File: src/rtl/paper_pkg.sv
// Shared opcode and state definitions for the paper processor fetch/execute sequencer.
package paper_pkg;

  localparam logic [1:0] OP_INC = 2'b00;
  localparam logic [1:0] OP_JNO = 2'b01;
  localparam logic [1:0] OP_HLT = 2'b10;
  localparam logic [1:0] OP_ILL = 2'b11;

  typedef enum logic [2:0] {
    ST_IDLE    = 3'd0,
    ST_FETCH   = 3'd1,
    ST_EXEC    = 3'd2,
    ST_OPERAND = 3'd3,
    ST_HALT    = 3'd4
  } state_t;

  function automatic logic is_busy(input state_t s);
    return (s == ST_FETCH) || (s == ST_EXEC) || (s == ST_OPERAND);
  endfunction

endpackage

File: src/rtl/paper_fetch_exec.sv
// Fetch/execute sequencer reading the 4x2-bit instruction ROM (INC, JNO, HLT; 11 is a NOP).
// Define PAPER_STEP_EN to add a `step` input that gates each FETCH for single-stepping.
module paper_fetch_exec
  import paper_pkg::*;
#(
  parameter int ADDR_W = 2,
  parameter int ACC_W  = 4
) (
  input  logic              clk,
  input  logic              rst_n,
  input  logic              run,
`ifdef PAPER_STEP_EN
  input  logic              step,
`endif
  output logic [ADDR_W-1:0] addr,
  input  logic [1:0]        data,
  output logic [ACC_W-1:0]  acc,
  output logic              ovf,
  output logic              busy,
  output logic              halted
);

  state_t            state;
  logic [ADDR_W-1:0] pc;
  logic [1:0]        ir;
  logic              fetch_go;

`ifdef PAPER_STEP_EN
  assign fetch_go = step;
`else
  assign fetch_go = 1'b1;
`endif

  assign addr = pc;

  // busy/halted are registered alongside the state they describe.
  always_ff @(posedge clk) begin
    if (!rst_n) begin
      state  <= ST_IDLE;
      pc     <= '0;
      ir     <= '0;
      busy   <= 1'b0;
      halted <= 1'b0;
    end else begin
      unique case (state)
        ST_IDLE: begin
          if (run) begin
            state <= ST_FETCH;
            busy  <= is_busy(ST_FETCH);
          end
        end
        ST_FETCH: begin
          if (fetch_go) begin
            ir    <= data;
            pc    <= pc + ADDR_W'(1);
            state <= ST_EXEC;
          end
        end
        ST_EXEC: begin
          unique case (ir)
            OP_JNO: state <= ST_OPERAND;
            OP_HLT: begin
              state  <= ST_HALT;
              busy   <= is_busy(ST_HALT);
              halted <= 1'b1;
            end
            default: state <= ST_FETCH;
          endcase
        end
        ST_OPERAND: begin
          // pc already points at the operand word; overflow skips it.
          pc    <= ovf ? pc + ADDR_W'(1) : ADDR_W'(data);
          state <= ST_FETCH;
        end
        ST_HALT: ;
        default: begin
          state  <= ST_IDLE;
          busy   <= 1'b0;
          halted <= 1'b0;
        end
      endcase
    end
  end

  // Only INC touches the accumulator/flag; JNO, HLT and the illegal word leave them alone.
  always_ff @(posedge clk) begin
    if (!rst_n) begin
      acc <= '0;
      ovf <= 1'b0;
    end else if (state == ST_EXEC && ir == OP_INC) begin
      {ovf, acc} <= {1'b0, acc} + (ACC_W+1)'(1);
    end
  end

endmodule
File: config.mk
export PLATFORM = ihp-sg13g2
export DESIGN_NAME = paper_fetch_exec
export DESIGN_NICKNAME = d
export VERILOG_FILES = /design/src/rtl/paper_pkg.sv /design/src/rtl/paper_fetch_exec.sv
export SDC_FILE = /design/constraint.sdc
export NUM_CORES = 1
export LEC_CHECK = 0
export ABC_AREA = 1
export BUFFER_PORTS_ARGS = -buffer_cell sg13g2_buf_4
export CAP_MARGIN = 0
export CORE_AREA = 18 18 81 84
export CTS_BUF_LIST = sg13g2_buf_16
export DETAILED_ROUTE_END_ITERATION = 10
export DIE_AREA = 0 0 99 102
export HOLD_SLACK_MARGIN = 0.06
export PLACE_DENSITY_LB_ADDON = 0.12
export SLEW_MARGIN = 5
export SYNTH_ARGS = -nofsm -noshare
export SYNTH_HDL_FRONTEND = slang
export SYNTH_SLANG_ARGS = --single-unit
File: constraint.sdc
create_clock -name clk -period 2.3 [get_ports clk]
set_input_delay 0.46 -clock clk [delete_from_list [all_inputs] [get_ports clk]]
set_output_delay 0.46 -clock clk [all_outputs]
set_load 0.02 [all_outputs]
==> results.cfg <==
[cells_and_area]
nNetsFinal = 122
drive_gt1_frac = 0.200
fin_area_um2 = 1690
area.growth.synth_to_final_pct = 32.9
stdcell_count = 115
insertedDiodeCount = 0

[synthesis]
post_synth_inst_count = 86
synth.largest_area_cell = sg13g2_dfrbpq_1
yosys_warning_count = 1
synth.cell_area_um2 = 1280
total_of_flip_flops_plus_latches_after_synthesis = 14
synth_seq_area_share = 0.538
top_area_cells_in_the_synthesized_netlist = sg13g2_dfrbpq_1 54%, sg13g2_a21oi_1 8.5%, sg13g2_nand2_1 7.4%, sg13g2_inv_1 5.1%, sg13g2_o21ai_1 5.0%
postSynthAreaPerCell_um2 = 14.8
synth.distinct_cells = 19
yosysTopAreaCellShare = 0.538

[sta]
number_of_max_fanout_violations_in_the_final_report = 0
fin_crit_sh = 0.412
setup_tns_ns = 0
final-max-slew-violation-count = 0
max_freq_mhz = 1050
maxSlewHeadroom = 0.923
setup_violations = 0
finalClockSkew_ns = 0.00105
fin_crit_ns = 0.948
report.final.hold_viol_count = 0
worst_hold_margin_ns = 0.292
grt_setup_unrepaired = false
worst-slew-pin-transition_ns = 0.194

[power_and_ir_drop]
vdd_ir_drop_max_mv = 5.98
clockPowerShare = 0.369
sequentialPowerShare = 0.527
power_report.internal_total_uw = 577
comb_power_share = 0.104
design_power_total_uw = 699
static-leakage-power_uw = 0.151
power.switching_uw = 122
power_switching_share = 0.174
pwrdens_nw_per_um2 = 412

[cts]
worst_skew_pair.late_latency_ns = 0.12
htree_num_levels = 1
cts-buffers-inserted = 3
cts.path.max_buffers = 2
postCtsResizedCells = 0
tritoncts = done
clock_sinks = 14
clk_root_buffer_cell = sg13g2_buf_16
clkSlewWorstSetupHoldPaths_ns = 0.02
postCtsSetupBuffers = 0
hold_fix_buffers_cts = 0

[route]
route.final.wire_length_um = 2090
dr.pass1.iters = 3
antenna_left = 0
post-route-drc-count = 0
drt-vias-per-instance = 5.00
drt_iter0_drc = 28
vias = 575
final_routed_wire_length_divided_by_cell_count_um = 18.2

[grt]
grtUsageTotal = 0.0327
grt_overflow_total = 0
grt_pass1_vias = 600
grt_first_pass_wirelength_um = 3490
antenna_found_initial = 0
grt_max_degree = 9

[floorplan]
die_h_um = 102
dieWidth_um = 99
taps_inserted = 0
fp.coreArea_um2 = 4010
io-pin-count = 14
initial_core_utilization = 0.318
die_area_um2 = 10100
std_cell_rows = 17

[setup_path]
path_delay_family = buffers and inverters
critical_path_arrival_ns = 0.94
critical_path_class = in2reg
timing.critical_path.fanout_max = 8
worstPathCellList = buf_4, buf_1, inv_1, nor3_1
startpoint_type = primary input
crit_path_buffers_inverters = 3
critical-path-max-stage-delay_ns = 0.17
timing.critical_path.required_ns = 2.29
timing.critical_path.to_type = register
cp_slowest_cell = sg13g2_buf_1

[placement]
place.port_buffers = 13
dpl_cell_area_um2 = 1560
gp_routability_congestion = 0.465
hpwl_um = 1670
dp_cells = 112

[hold_path]
tightest_hold_check_type = reg2reg

[flow_run]
cap_viol_max_count = 0

[outcome]
run_status = finished, final reports clean
## through the flow
stage                     utilization  setup slack (ns)
after floorplan                     -              1.38
final                           0.423              1.35
after global routing            0.423              1.29
after CTS                       0.423              1.34
after global placement          0.389              1.23
after detailed placement        0.389              1.21
## path summary, 6_finish.rpt
kind                         endpoint                  start  cells after the start  slack [ns]
hold / removal      busy$_SDFFE_PN0P_      busy$_SDFFE_PN0P_                      2        0.29
hold reg to reg     busy$_SDFFE_PN0P_      busy$_SDFFE_PN0P_                      2        0.29
setup / recovery  acc[0]$_SDFFE_PN0P_                  rst_n                      4        1.35
setup reg to reg  acc[1]$_SDFFE_PN0P_  state[2]$_SDFFE_PN0P_                      7        1.39
## power by group through the flow
stage               registers [uW]  logic (uW)  clock network [uW]
floorplan                      374        42.9                   0
global placement               370        73.5                   0
detailed placement             371        73.3                   0
CTS                            369        73.7                 266
global route                   371        81.7                 276
finish                         368        72.7                 258
## Yosys cell counts (all sizes together)
master  count
dfrbpq     14
nor3        2
nor2b       1
inv        14
a21oi      12
o21ai       7
buf         1
nand2      14
nor2       10
nand4       2
tiehi       1
nand3       3
nand3b      1
a22oi       1
nand2b      3
## sequential cells by signal (all words and copies together), names as in the netlist
name / count
acc: 4
addr: 2
busy: 1
halted: 1
ir: 2
ovf: 1
state: 3
## final cells by class
class	instances	area, um2
multi-input combinational	56	495
sequential	14	686
clock buffer	3	136
tie	14	102
timing repair buffer	14	196
inverter	14	79.8
fill	266	2320
## per-layer routing
metal   routed length [um]  global-route usage  vias up
Metal5                   0                   0        -
Metal2                1180              0.0809      238
Metal1                   -                   -      335
Metal4                  13                   0        0
Metal3                 901              0.0528        2
## worst reg2reg max path, stage delays in order, from the launching register on
cell and delay, ns:
sg13g2_dfrbpq_1 0.21, sg13g2_nor2_2 0.12, sg13g2_nand2_2 0.06, sg13g2_nor3_2 0.17, sg13g2_inv_2 0.08, sg13g2_nor2b_2 0.06, sg13g2_nor2_1 0.04, sg13g2_nor2_1 0.06
## cell usage in the layout (no fill, tap or decap), types with 7 or more instances in the layout
cell and n:
sg13g2_tiehi 14, sg13g2_nor2_1 8, sg13g2_buf_4 13, sg13g2_nand2_1 13
sg13g2_dfrbpq_1 14, sg13g2_o21ai_1 7, sg13g2_inv_1 12, sg13g2_a21oi_1 12
## cell families (layout without fill, tap and decap cells)
group | after synthesis | count (layout) | synth area share
buffers and inverters | 15 | 31 | 0.0683
AO/OA/AOI/OAI | 20 | 20 | 0.144
AND/OR/NAND/NOR | 36 | 36 | 0.245
other | 1 | 14 | 0.00569
flip-flops | 14 | 14 | 0.538
(Power assumes the default switching activity.)
